--- config.mk ---
export PLATFORM = asap7
export DESIGN_NAME = control_sequencer
export DESIGN_NICKNAME = d
export VERILOG_FILES = /design/src/rtl/control_sequencer.sv
export SDC_FILE = /design/constraint.sdc
export NUM_CORES = 1
export LEC_CHECK = 0
export BUFFER_PORTS_ARGS = -buffer_cell BUFx2_ASAP7_75t_R
export CAP_MARGIN = 30
export CORE_MARGIN = 1
export CORE_UTILIZATION = 45
export CORNER = TC
export CTS_CLUSTER_SIZE = 25
export DETAILED_ROUTE_END_ITERATION = 7
export PLACE_DENSITY = 0.76
export SYNTH_ARGS = -nofsm -noshare
export SYNTH_HDL_FRONTEND = slang
export SYNTH_SLANG_ARGS = --single-unit
--- constraint.sdc ---
# times in ps, capacitances in fF
create_clock -name clock -period 360 [get_ports clock]
set_input_delay 36 -clock clock [delete_from_list [all_inputs] [get_ports clock]]
set_output_delay 36 -clock clock [all_outputs]
set_load 3 [all_outputs]
--- src/rtl/control_sequencer.sv ---
// Hardwired multi-cycle control unit: decodes the IR opcode against a one-hot
// step state (T0..T7) and drives every datapath strobe for fetch, decode and execute.
module control_sequencer #(
  parameter int unsigned     OPW     = 5,
  parameter logic [OPW-1:0]  ALU_ADD = 5'b00011
) (
  input  logic           clock,
  input  logic           clear,
  input  logic [31:0]    ir,
  input  logic           con_ff,
  output logic           pci,
  output logic           pco,
  output logic           iri,
  output logic           mari,
  output logic           mdri,
  output logic           mdro,
  output logic           mem_read,
  output logic           mem_write,
  output logic           ryi,
  output logic           rzli,
  output logic           rzhi,
  output logic           rzlo,
  output logic           rzho,
  output logic           hii,
  output logic           hio,
  output logic           loi,
  output logic           loo,
  output logic           gra,
  output logic           grb,
  output logic           grc,
  output logic           rin,
  output logic           rout,
  output logic           baout,
  output logic           csigno,
  output logic           opi,
  output logic           ipo,
  output logic           incpc,
  output logic           conin,
  output logic [OPW-1:0] alu_op,
  output logic           run
);

  localparam logic [OPW-1:0] OP_LD   = OPW'(0);
  localparam logic [OPW-1:0] OP_LDI  = OPW'(1);
  localparam logic [OPW-1:0] OP_ST   = OPW'(2);
  localparam logic [OPW-1:0] OP_ADD  = OPW'(3);
  localparam logic [OPW-1:0] OP_ROL  = OPW'(10);
  localparam logic [OPW-1:0] OP_ADDI = OPW'(11);
  localparam logic [OPW-1:0] OP_ORI  = OPW'(13);
  localparam logic [OPW-1:0] OP_MUL  = OPW'(14);
  localparam logic [OPW-1:0] OP_DIV  = OPW'(15);
  localparam logic [OPW-1:0] OP_NEG  = OPW'(16);
  localparam logic [OPW-1:0] OP_NOT  = OPW'(17);
  localparam logic [OPW-1:0] OP_BR   = OPW'(18);
  localparam logic [OPW-1:0] OP_JR   = OPW'(19);
  localparam logic [OPW-1:0] OP_JAL  = OPW'(20);
  localparam logic [OPW-1:0] OP_IN   = OPW'(21);
  localparam logic [OPW-1:0] OP_OUT  = OPW'(22);
  localparam logic [OPW-1:0] OP_MFHI = OPW'(23);
  localparam logic [OPW-1:0] OP_MFLO = OPW'(24);
  localparam logic [OPW-1:0] OP_HALT = OPW'(26);

  typedef enum logic [9:0] {
    S_RST  = 10'b00_0000_0001,
    S_T0   = 10'b00_0000_0010,
    S_T1   = 10'b00_0000_0100,
    S_T2   = 10'b00_0000_1000,
    S_T3   = 10'b00_0001_0000,
    S_T4   = 10'b00_0010_0000,
    S_T5   = 10'b00_0100_0000,
    S_T6   = 10'b00_1000_0000,
    S_T7   = 10'b01_0000_0000,
    S_HALT = 10'b10_0000_0000
  } state_e;

  state_e state_q, state_d, last_step;

  logic [OPW-1:0] op;
  logic           is_mem, is_alu, is_imm, is_muldiv, is_unary, has_exec;
  logic           unused_ir;

  assign op        = ir[31:32-OPW];
  assign unused_ir = ^ir[31-OPW:0];

  // Opcode classes sharing a step pattern
  assign is_mem    = (op == OP_LD) || (op == OP_LDI) || (op == OP_ST);
  assign is_alu    = (op >= OP_ADD) && (op <= OP_ORI);
  assign is_imm    = (op >= OP_ADDI) && (op <= OP_ORI);
  assign is_muldiv = (op == OP_MUL) || (op == OP_DIV);
  assign is_unary  = (op == OP_NEG) || (op == OP_NOT);
  assign has_exec  = (op <= OP_MFLO);

  // Final execute step of the current opcode
  always_comb begin
    last_step = S_T3;
    if ((op == OP_LD) || (op == OP_ST))           last_step = S_T7;
    else if ((op == OP_LDI) || is_alu)            last_step = S_T5;
    else if (is_muldiv || (op == OP_BR))          last_step = S_T6;
    else if (is_unary || (op == OP_JAL))          last_step = S_T4;
  end

  always_ff @(posedge clock or negedge clear) begin
    if (!clear) state_q <= S_RST;
    else        state_q <= state_d;
  end

  always_comb begin
    state_d = state_q;
    case (state_q)
      S_RST:  state_d = S_T0;
      S_T0:   state_d = S_T1;
      S_T1:   state_d = S_T2;
      S_T2: begin
        if (op == OP_HALT)  state_d = S_HALT;
        else if (!has_exec) state_d = S_T0;
        else                state_d = S_T3;
      end
      S_T3:   state_d = (last_step == S_T3) ? S_T0 : S_T4;
      S_T4:   state_d = (last_step == S_T4) ? S_T0 : S_T5;
      S_T5:   state_d = (last_step == S_T5) ? S_T0 : S_T6;
      S_T6:   state_d = (last_step == S_T6) ? S_T0 : S_T7;
      S_T7:   state_d = S_T0;
      S_HALT: state_d = S_HALT;
      default: state_d = S_RST;
    endcase
  end

  // Strobe decode: pure function of step and opcode (con_ff gates branch T6)
  always_comb begin
    pci = 1'b0; pco = 1'b0; iri = 1'b0; mari = 1'b0; mdri = 1'b0; mdro = 1'b0;
    mem_read = 1'b0; mem_write = 1'b0;
    ryi = 1'b0; rzli = 1'b0; rzhi = 1'b0; rzlo = 1'b0; rzho = 1'b0;
    hii = 1'b0; hio = 1'b0; loi = 1'b0; loo = 1'b0;
    gra = 1'b0; grb = 1'b0; grc = 1'b0; rin = 1'b0; rout = 1'b0;
    baout = 1'b0; csigno = 1'b0;
    opi = 1'b0; ipo = 1'b0; incpc = 1'b0; conin = 1'b0;
    alu_op = '0;
    run = (state_q != S_RST) && (state_q != S_HALT);

    case (state_q)
      S_T0: begin
        pco = 1'b1; mari = 1'b1; incpc = 1'b1; rzli = 1'b1;
      end
      S_T1: begin
        rzlo = 1'b1; pci = 1'b1; mem_read = 1'b1; mdri = 1'b1;
      end
      S_T2: begin
        mdro = 1'b1; iri = 1'b1;
      end
      S_T3: begin
        if (is_mem) begin
          grb = 1'b1; baout = 1'b1; ryi = 1'b1;
        end else if (is_alu) begin
          grb = 1'b1; rout = 1'b1; ryi = 1'b1;
        end else if (is_muldiv) begin
          gra = 1'b1; rout = 1'b1; ryi = 1'b1;
        end else if (is_unary) begin
          grb = 1'b1; rout = 1'b1; alu_op = op; rzli = 1'b1;
        end else if (op == OP_BR) begin
          gra = 1'b1; rout = 1'b1; conin = 1'b1;
        end else if (op == OP_JR) begin
          gra = 1'b1; rout = 1'b1; pci = 1'b1;
        end else if (op == OP_JAL) begin
          pco = 1'b1; grb = 1'b1; rin = 1'b1;
        end else if (op == OP_IN) begin
          ipo = 1'b1; gra = 1'b1; rin = 1'b1;
        end else if (op == OP_OUT) begin
          gra = 1'b1; rout = 1'b1; opi = 1'b1;
        end else if (op == OP_MFHI) begin
          hio = 1'b1; gra = 1'b1; rin = 1'b1;
        end else if (op == OP_MFLO) begin
          loo = 1'b1; gra = 1'b1; rin = 1'b1;
        end
      end
      S_T4: begin
        if (is_mem) begin
          csigno = 1'b1; alu_op = ALU_ADD; rzli = 1'b1;
        end else if (is_alu) begin
          alu_op = op; rzli = 1'b1;
          if (is_imm) csigno = 1'b1;
          else begin
            grc = 1'b1; rout = 1'b1;
          end
        end else if (is_muldiv) begin
          grb = 1'b1; rout = 1'b1; alu_op = op; rzli = 1'b1; rzhi = 1'b1;
        end else if (is_unary) begin
          rzlo = 1'b1; gra = 1'b1; rin = 1'b1;
        end else if (op == OP_BR) begin
          pco = 1'b1; ryi = 1'b1;
        end else if (op == OP_JAL) begin
          gra = 1'b1; rout = 1'b1; pci = 1'b1;
        end
      end
      S_T5: begin
        if ((op == OP_LD) || (op == OP_ST)) begin
          rzlo = 1'b1; mari = 1'b1;
        end else if ((op == OP_LDI) || is_alu) begin
          rzlo = 1'b1; gra = 1'b1; rin = 1'b1;
        end else if (is_muldiv) begin
          rzlo = 1'b1; loi = 1'b1;
        end else if (op == OP_BR) begin
          csigno = 1'b1; alu_op = ALU_ADD; rzli = 1'b1;
        end
      end
      S_T6: begin
        if (op == OP_LD) begin
          mem_read = 1'b1; mdri = 1'b1;
        end else if (op == OP_ST) begin
          gra = 1'b1; rout = 1'b1; mdri = 1'b1;
        end else if (is_muldiv) begin
          rzho = 1'b1; hii = 1'b1;
        end else if ((op == OP_BR) && con_ff) begin
          rzlo = 1'b1; pci = 1'b1;
        end
      end
      S_T7: begin
        if (op == OP_LD) begin
          mdro = 1'b1; gra = 1'b1; rin = 1'b1;
        end else if (op == OP_ST) begin
          mem_write = 1'b1;
        end
      end
      default: ;
    endcase
  end

endmodule
==> impl_metrics.csv, run 1 <==
group,metric,value,unit
synthesis,post_synth_xor_area_fraction,0.0480,
clock_tree,clock-sinks,10,
routing,number_of_iterations_in_the_first_detailed_routing_pass,2,
setup_path,timing.critical_path.buf_inv,1,
routing,drc,0,
final_layout,finish.net_count,269,
timing,grt_setup_unrepaired,"false",
final_layout,largest-register,"state_q",
routing,m3_wirelength,228,µm
synthesis,synth.yosys.warnings,1,
final_layout,diodes,0,
clock_tree,ctsRootBufferMaster,"BUFx2",
status,status,"finished clean",
clock_tree,insertion_delay_of_the_later_clocked_pin_in_the_worst_skew_pair,40,ps
die,placeableCoreArea,43.0,µm²
final_layout,flip_flop_count_of_the_largest_register_all_copies_and_words_added,10,
setup_path,cp-startpoint,"state_q[8]",
synthesis,netlist_area,20.0,µm²
final_layout,multi_input_comb_area,14.0,µm²
placed_design,preCtsSetupSlack,42.0,ps
placed_design,placer_congestion_estimate,0.497,
timing,slew-limit-headroom,0.778,
synthesis,synth_simple_gate_area_frac,0.449,
timing,fmax,2840,MHz
power,design_power,184,µW
synthesis,synthAdderAreaFrac,0,
routing,drt_wirelength,487,µm
setup_path,cp_slowest_cell,"DFFASRHQNx1",
die,die_area,75.2,µm²
setup_path,crit_top_cell,"AND4x2",
power,seq_power_share,0.197,
clock_tree,worst_setup_hold_path_clk_slew,20,ps
timing,postLayoutSetupSlackWorst,8.49,ps
setup_path,worstSetupEndpointType,"primary output",
global_routing,grt_start_max_net_pins,21,
synthesis,dominant_combinational_cell_family_by_area_after_synthesis,"simple AND/OR/NAND/NOR gates",
power,comb_power_share,0.644,
timing,setup_violations,0,
power,clock_power_share,0.158,
global_routing,groute.usage.overall,0.0778,
setup_path,cpLargestDelayFamily,"simple AND/OR/NAND/NOR gates",
setup_path,critPathKind,"flip-flop to primary output",
placed_design,placed_cell_area,23.6,µm²
timing,final.setup_skew,2.22,ps
setup_path,cp_max_fo,8,
setup_path,crit_path_cell_trace,"AND4x2, AND4x2, AND3x4, AND3x2, BUFx2",
setup_path,critical_path.startpoint_type,"flip-flop",
power,power.switching,77.3,µW
final_layout,utilization_of_the_core_after_routing,0.577,
die,chip_height,8.67,µm
routing,detail_route.wirelength.m2,181,µm
routing,vias_per_cell,6.93,
timing,finalCriticalPeriod,352,ps
timing,tns,0,ps
placed_design,io_buffer_count,41,
placed_design,dp.final_hpwl,377,µm
global_routing,grt_remaining_overflow,0,
setup_path,path_depth,5,
power,power-per-cell-area,7410,nW/µm²
timing,max_slew.worst_pin.slew,71.0,ps
die,io_pins,69,
final_layout,layout.filler_cells,259,
final_layout,top_registers,"state_q x10",
run,timing.max_cap.violations,0,
synthesis,synth_cell_type_count,31,
timing,share_of_the_clock_period_used_by_the_worst_path,0.976,
min_path,hold_path.class,"input pin to async pin",
final_layout,stdcell_area,24.8,µm²
setup_path,worst_setup_path_endpoint,"hio",
setup_path,r2r_cells,5,
synthesis,share_of_synthesized_registers_carrying_an_async_set_or_reset,1.00,
setup_path,worst-r2r-setup-slack,94,ps
routing,vias,1948,
synthesis,postSynthRegisterBits,10,
synthesis,ys_seq_area_frac,0.189,
routing,detail_route.iter0.violations,23,
clock_tree,clock_buffers_created_by_tritoncts,3,
setup_path,critPathArrivalTime,316,ps
clock_tree,clock_path_buffers,2,
global_routing,wire_length_of_the_first_global_routing_pass,780,µm
setup_path,crit_path_max_incr_delay,80,ps
synthesis,syn_avg_cell_area,0.109,µm²
clock_tree,cts_max_level,1,
routing,route.antenna.remaining_nets,0,
final_layout,area.sequential,3.79,µm²
synthesis,compound_gate_fraction_of_synth_area,0.191,
power,p_leak,0.0241,µW
power,power.switching_fraction,0.420,
synthesis,synth_cells,184,
die,row_count,24,
clock_tree,cts_tree,"built",
synthesis,ys.flop_type,"DFFASRHQNx1",
timing,final_max_slew_viol_count,0,
power,p_int,107,µW
final_layout,layout-drive-gt1-share,0.468,
die,dieWidth,8.67,µm
die,initial_core_util,0.466,
routing,m4_length,60,µm
setup_path,critical_path.reg2reg.startpoint,"state_q[8]",
setup_path,crit_reg_reg_endpoint,"state_q[1]",
setup_path,worstPathRequired,324,ps
final_layout,synthToLayoutAreaGrowth,23.9,%
routing,route.detailed.wl_per_inst,1.73,µm
power,ir_worst_vdd,1.82,mV
global_routing,vias_in_the_first_global_route,1610,
timing,final_hold_viol_count,0,
-- per-layer routing --
metal  GRT usage  vias up  part of all wire
M1             -      752                 -
M2         0.188     1005              0.37
M3         0.148      166              0.47
M4        0.0259       25              0.12
M5        0.0158        0             0.031
M6             0        0                 0
M7             0        -                 0
-- Yosys cell counts (all sizes together) (5+ instances only) --
| cell | number | share of area |
|---|---|---|
| AND3 | 30 | 0.13 |
| AND4 | 18 | 0.097 |
| INV | 18 | 0.039 |
| AND2 | 11 | 0.048 |
| NAND2 | 5 | 0.022 |
| AO21 | 13 | 0.057 |
| OA21 | 7 | 0.036 |
| OR2 | 5 | 0.022 |
| OR3 | 7 | 0.031 |
| DFFASRHQN | 10 | 0.19 |
| OA211 | 6 | 0.035 |
| NOR2 | 13 | 0.057 |
| BUF | 17 | 0.081 |
-- cell type report --
class | count | share of cell area
tie | 10 | 0.0176
sequential | 10 | 0.153
inverter | 18 | 0.0317
multi-input combinational | 138 | 0.564
clock buffer | 4 | 0.0159
tap | 48 | 0.0564
timing repair buffer | 53 | 0.162
-- power groups by stage --
stage	clock network, µW	registers (µW)	logic, µW
2_1_floorplan	0	37.7	90.4
3_3_place_gp	0	38.8	107
3_5_place_dp	0	39.0	108
4_1_cts	29.5	38.3	108
5_1_grt	30.7	36.9	123
6_report	29.2	36.3	119
-- repair_timing --
item,CTS,global route
resized for setup,1,3
setup buffers,2,5
hold buffers,1,0
hold endpoints to repair,10,0
pin swaps,2,1
setup endpoints to repair,4,8
-- cells by family (layout without fill, tap and decap cells) --
| kind of cell | count (synthesis) | count (layout) |
|---|---|---|
| and+or+nand+nor | 96 | 96 |
| buffers and inverters | 35 | 75 |
| other | 1 | 10 |
| xor gates and xnor gates | 6 | 6 |
| AOI/OAI and AO/OA | 36 | 36 |
| DFF | 10 | 10 |
-- layout by cell type (no fill, tap or decap), types with 2 or more instances in the layout --
| cell type | n |
|---|---|
| INVx1 | 18 |
| AND3x1 | 26 |
| AO32x1 | 4 |
| AND4x1 | 8 |
| OA211x2 | 6 |
| XOR2x2 | 4 |
| XNOR2x2 | 2 |
| NOR2x1 | 13 |
| AND3x2 | 3 |
| OR4x1 | 3 |
| AND5x1 | 3 |
| BUFx2 | 45 |
| AOI21x1 | 2 |
| AND4x2 | 10 |
| TIEHIx1 | 10 |
| NAND2x1 | 5 |
| OR3x1 | 6 |
| OR2x2 | 5 |
| DFFASRHQNx1 | 10 |
| AO21x1 | 13 |
| OA21x2 | 7 |
| BUFx3 | 11 |
| AND2x2 | 10 |
-- through the flow --
| stage | instances | hold WS (ps) |
|---|---|---|
| 2_1_floorplan | 193 | 9.33 |
| 3_3_place_gp | 269 | 39.4 |
| 3_5_place_dp | 269 | 39.4 |
| 4_1_cts | 276 | 6.95 |
| 5_1_grt | 281 | 6.11 |
| 6_report | 281 | 6.89 |
-- worst min-delay path by stage --
stage | end | slack (ps) | from
global placement | state_q[8] | 39 | clear
finish | state_q[1] | 7 | clear
floorplan | state_q[0] | 9 | clear
CTS | state_q[1] | 7 | clear
global route | state_q[2] | 6 | clear
detailed placement | state_q[1] | 39 | clear
(Power assumes the default switching activity.)
==> inputs of run 2 (changes only) <==
GPL_TIMING_DRIVEN = 0   (was default)
==> run 2 against run 1 <==
  * First-iteration DRC count up 35%
  * Setup slack lost 1.8 ps
  * Clock power about the same
  * Highest routed layer unchanged
  * Largest cell class unchanged
  * Non-clock buffer count is 11 higher
==> impl_metrics.csv, run 2 (synthesized netlist as in run 1, its figures left out) <==
group,metric,value,unit
timing,final_max_slew_viol_count,0,
die,io_pins,69,
global_routing,wire_length_of_the_first_global_routing_pass,817,µm
routing,vias,2082,
clock_tree,worst_setup_hold_path_clk_slew,20,ps
final_layout,area.sequential,3.79,µm²
setup_path,worstSetupEndpointType,"primary output",
global_routing,grt_remaining_overflow,0,
final_layout,diodes,0,
setup_path,critical_path.startpoint_type,"flip-flop",
die,placeableCoreArea,43.0,µm²
final_layout,layout-drive-gt1-share,0.492,
setup_path,worstPathRequired,324,ps
die,chip_height,8.67,µm
final_layout,synthToLayoutAreaGrowth,29.8,%
final_layout,commonest_non_fill_non_tap_cell_in_the_layout,"BUFx2",
placed_design,placer_congestion_estimate,0.507,
placed_design,dp.final_hpwl,404,µm
routing,route.detailed.wl_per_inst,1.76,µm
power,p_leak,0.0265,µW
global_routing,groute.usage.overall,0.0820,
setup_path,cp_max_fo,7,
timing,share_of_the_clock_period_used_by_the_worst_path,0.981,
run,timing.max_cap.violations,0,
placed_design,io_buffer_count,38,
final_layout,flip_flop_count_of_the_largest_register_all_copies_and_words_added,10,
setup_path,critPathKind,"flip-flop to primary output",
timing,max_slew.worst_pin.slew,58.1,ps
timing,tns,0,ps
timing,slew-limit-headroom,0.818,
routing,number_of_iterations_in_the_first_detailed_routing_pass,4,
clock_tree,clock_buffers_created_by_tritoncts,3,
min_path,hold_path.class,"input pin to async pin",
status,status,"finished clean",
die,row_count,24,
final_layout,finish.net_count,280,
global_routing,grt_start_max_net_pins,11,
timing,grt_setup_unrepaired,"false",
setup_path,critPathArrivalTime,317,ps
final_layout,utilization_of_the_core_after_routing,0.605,
clock_tree,clock_path_buffers,2,
timing,fmax,2830,MHz
placed_design,placed_cell_area,24.6,µm²
final_layout,top_registers,"state_q x10",
timing,final_hold_viol_count,0,
routing,detail_route.iter0.violations,31,
power,power-per-cell-area,7150,nW/µm²
timing,finalCriticalPeriod,353,ps
routing,drt_wirelength,513,µm
clock_tree,insertion_delay_of_the_later_clocked_pin_in_the_worst_skew_pair,39,ps
clock_tree,cts_tree,"built",
final_layout,final_cell_mix,"46 x BUFx2, 26 x AND3x1, 18 x INVx1",
power,ir_worst_vdd,1.70,mV
final_layout,layout.filler_cells,254,
die,initial_core_util,0.466,
routing,vias_per_cell,7.13,
timing,final.setup_skew,2.23,ps
die,die_area,75.2,µm²
final_layout,multi_input_comb_area,13.9,µm²
timing,setup_violations,0,
routing,drc,0,
final_layout,stdcell_area,26.0,µm²
clock_tree,ctsRootBufferMaster,"BUFx2",
global_routing,vias_in_the_first_global_route,1755,
final_layout,largest-register,"state_q",
routing,route.antenna.remaining_nets,0,
clock_tree,clock-sinks,10,
die,dieWidth,8.67,µm
clock_tree,cts_max_level,1,
## run 2: cell count changes in the layout (fill, tap and decap cells not counted), sizes merged
cell	before	now
BUF	57	68
## run 2: what timing repair did
| item | 4_1_cts | 5_1_grt |
|---|---|---|
| pin swaps | 0 | 4 |
| hold buffers | 1 | 0 |
| hold endpoints to repair | 10 | 0 |
| resized for setup | 0 | 8 |
| setup buffers | 4 | 4 |
| setup endpoints to repair | 6 | 9 |
## run 2: metrics by stage
stage               total power (µW)  hold slack [ps]  cells  setup WS [ps]
global route                     192             7.45    292          0.970
CTS                              182             6.98    288          0.340
global placement                 150             39.0    279           35.6
finish                           186             7.16    292           6.70
detailed placement               150             39.3    279           35.8
floorplan                        128             9.33    193           70.9
## run 2: per-layer routing
metal / vias up / GRT usage / wire (µm)
M1: 774 / - / -
M2: 1091 / 0.188 / 178
M3: 190 / 0.169 / 249
M4: 27 / 0.0243 / 72
M5: 0 / 0.0141 / 13
M6: 0 / 0 / 0
M7: - / 0 / 0
## run 2: worst paths after layout
kind | startpoint | end | slack [ps] | depth (start not counted)
min in group clock | ir[31] | state_q[7] | 33 | 3
min reg2reg | state_q[9] | state_q[0] | 93 | 3
max in group asynchronous | clear | state_q[0] | 317 | 2
min | clear | state_q[8] | 7 | 2
max | state_q[1] | pco | 7 | 6
max reg2reg | state_q[1] | state_q[1] | 92 | 6
## run 2: critical path, stage by stage (launching register included)
cell and delay [ps]:
DFFASRHQNx1 76, AND4x2 53, AND4x2 45, BUFx6f 23, AND3x4 29, AO221x2 28, BUFx3 21
## run 2: where the power goes
part	switching, µW	total (µW)	internal [µW]
sequential	6.11	36.4	30.2
combinational	59.8	121	60.8
clock	11.3	29.0	17.7
total	77.2	186	109
## run 2: cell type report
type,count,share of cell area
Sequential cell,10,0.146
Multi-Input combinational cell,138,0.536
Tie cell,10,0.0168
Inverter,18,0.0303
Buffer,17,0.0622
Timing Repair Buffer,47,0.141
Clock buffer,4,0.0151
Tap cell,48,0.0538
==> inputs of run 3 (changes only) <==
CORE_UTILIZATION = 49   (was 45)
PLACE_DENSITY = 0.82   (was 0.76)
TNS_END_PERCENT = 100   (was default)
==> run 3 against run 2 <==
  * Clock-buffer cell count down 1
  * Sequential share of layout area up 0.22 points
  * First-iteration DRC count up 3.2%
==> impl_metrics.csv, run 3 (synthesized netlist as in run 1, its figures left out) <==
group,metric,value,unit
final_layout,layout.filler_cells,242,
placed_design,dp.final_hpwl,395,µm
power,power-per-cell-area,6810,nW/µm²
timing,final.setup_skew,2.47,ps
die,io_pins,69,
global_routing,groute.usage.overall,0.0886,
routing,route.antenna.remaining_nets,0,
setup_path,worstPathRequired,324,ps
die,placeableCoreArea,39.2,µm²
routing,detail_route.iter0.violations,32,
status,status,"finished clean",
global_routing,gr-usage-m4,0.0252,
setup_path,critical_path.startpoint_type,"flip-flop",
die,initial_core_util,0.511,
clock_tree,clock-sinks,10,
final_layout,diodes,0,
timing,final_max_slew_viol_count,0,
global_routing,grt.m3_usage,0.181,
setup_path,cp-startpoint,"state_q[8]",
setup_path,crit_top_cell,"AND4x2",
run,timing.max_cap.violations,0,
setup_path,critPathKind,"flip-flop to primary output",
timing,final.hold.worst_slack,9.70,ps
global_routing,grt_start_max_net_pins,11,
clock_tree,cts_max_level,1,
power,p_leak,0.0259,µW
clock_tree,ctsRootBufferMaster,"BUFx2",
timing,max_slew.worst_pin.slew,61.4,ps
timing,fmax,2810,MHz
setup_path,cp_slowest_cell,"DFFASRHQNx1",
routing,drc,0,
placed_design,dpl.cell_count,277,
setup_path,cpLargestDelayFamily,"simple AND/OR/NAND/NOR gates",
die,die_area,70.5,µm²
placed_design,io_buffer_count,38,
clock_tree,cts_tree,"built",
timing,share_of_the_clock_period_used_by_the_worst_path,0.987,
global_routing,globalRoute.busiestLayer,"M2",
timing,setup_violations,0,
global_routing,globalRoutem2Util,0.207,
final_layout,commonest_non_fill_non_tap_cell_in_the_layout,"BUFx2",
die,chip_height,8.40,µm
final_layout,synthToLayoutAreaGrowth,27.9,%
die,dieWidth,8.40,µm
placed_design,placer_congestion_estimate,0.513,
final_layout,layout-drive-gt1-share,0.488,
routing,vias,2008,
routing,vias_per_cell,6.92,
setup_path,timing.critical_path.buf_inv,2,
clock_tree,insertion_delay_of_the_later_clocked_pin_in_the_worst_skew_pair,38,ps
final_layout,final_cell_mix,"50 x BUFx2, 26 x AND3x1, 18 x INVx1",
routing,number_of_iterations_in_the_first_detailed_routing_pass,2,
global_routing,vias_in_the_first_global_route,1814,
clock_tree,clock_path_buffers,2,
routing,drt_wirelength,512,µm
setup_path,critical_path.reg2reg.startpoint,"state_q[8]",
final_layout,flip_flop_count_of_the_largest_register_all_copies_and_words_added,10,
final_layout,instances_no_fill,290,
final_layout,area.sequential,3.79,µm²
final_layout,multi_input_comb_area,13.8,µm²
global_routing,grt_remaining_overflow,0,
timing,final_hold_viol_count,0,
clock_tree,worst_setup_hold_path_clk_slew,18,ps
setup_path,crit_path_max_incr_delay,76,ps
clock_tree,clock_buffers_created_by_tritoncts,3,
setup_path,critPathArrivalTime,319,ps
timing,finalCriticalPeriod,355,ps
setup_path,crit_path_cell_trace,"AND4x2, AND4x2, BUFx6f, AND3x2, AO221x2, BUFx2",
global_routing,wire_length_of_the_first_global_routing_pass,809,µm
die,row_count,23,
setup_path,worstSetupEndpointType,"primary output",
timing,slew-limit-headroom,0.808,
min_path,hold_path.class,"input pin to async pin",
power,ir_worst_vdd,2.05,mV
final_layout,top_registers,"state_q x10",
routing,route.detailed.wl_per_inst,1.77,µm
final_layout,largest-register,"state_q",
setup_path,cp_max_fo,10,
final_layout,finish.net_count,281,
## run 3: repair_timing
item                                   4_1_cts  5_1_grt
cloned                                       0        0
setup buffers                                1        8
pin swaps                                    1        1
resized for setup                            0        1
hold buffers                                 1        0
endpoints found under the hold margin       10        0
setup endpoints to repair                    4        7
## run 3: final timing paths
check                             endpoint  slack, ps  cells past startpoint
worst max-delay path                   pco          5                      6
worst min-delay path            state_q[6]         10                      2
worst max register to register  state_q[0]        105                      6
worst min register to register  state_q[0]         92                      2
max in group asynchronous       state_q[0]        316                      2
min in group clock              state_q[7]         35                      3
## run 3: through the flow
| stage | utilization | TNS [ps] | instance area (µm²) | worst slack, ps | power (µW) |
|---|---|---|---|---|---|
| 2_1_floorplan | - | 0 | 20.4 | 70.9 | 128 |
| 3_3_place_gp | 0.626 | 0 | 24.6 | 36.4 | 150 |
| 3_5_place_dp | 0.626 | 0 | 24.6 | 38.3 | 150 |
| 4_1_cts | 0.635 | 0 | 24.9 | 0.290 | 168 |
| 5_1_grt | 0.654 | -4.66 | 25.6 | -1.70 | 180 |
| 6_report | 0.654 | 0 | 25.6 | 4.56 | 175 |
## run 3: cell type report
cell class	instances	share of cell area
Multi-Input combinational cell	138	0.539
Sequential cell	10	0.148
Timing Repair Buffer	48	0.142
Buffer	17	0.0631
Tap cell	46	0.0523
Inverter	18	0.0307
Tie cell	10	0.0171
Clock buffer	3	0.00853
## run 3: routing by layer
layer | up-vias | routed length, µm
M1 | 775 | -
M2 | 1026 | 176
M3 | 183 | 248
M4 | 24 | 72
M5 | 0 | 15
M6 | 0 | 0
M7 | - | 0
## run 3: power by group
group	switching (µW)	internal, µW	total, µW
combinational	58.4	59.4	118
sequential	7.89	30.3	38.2
clock	9.97	8.57	18.5
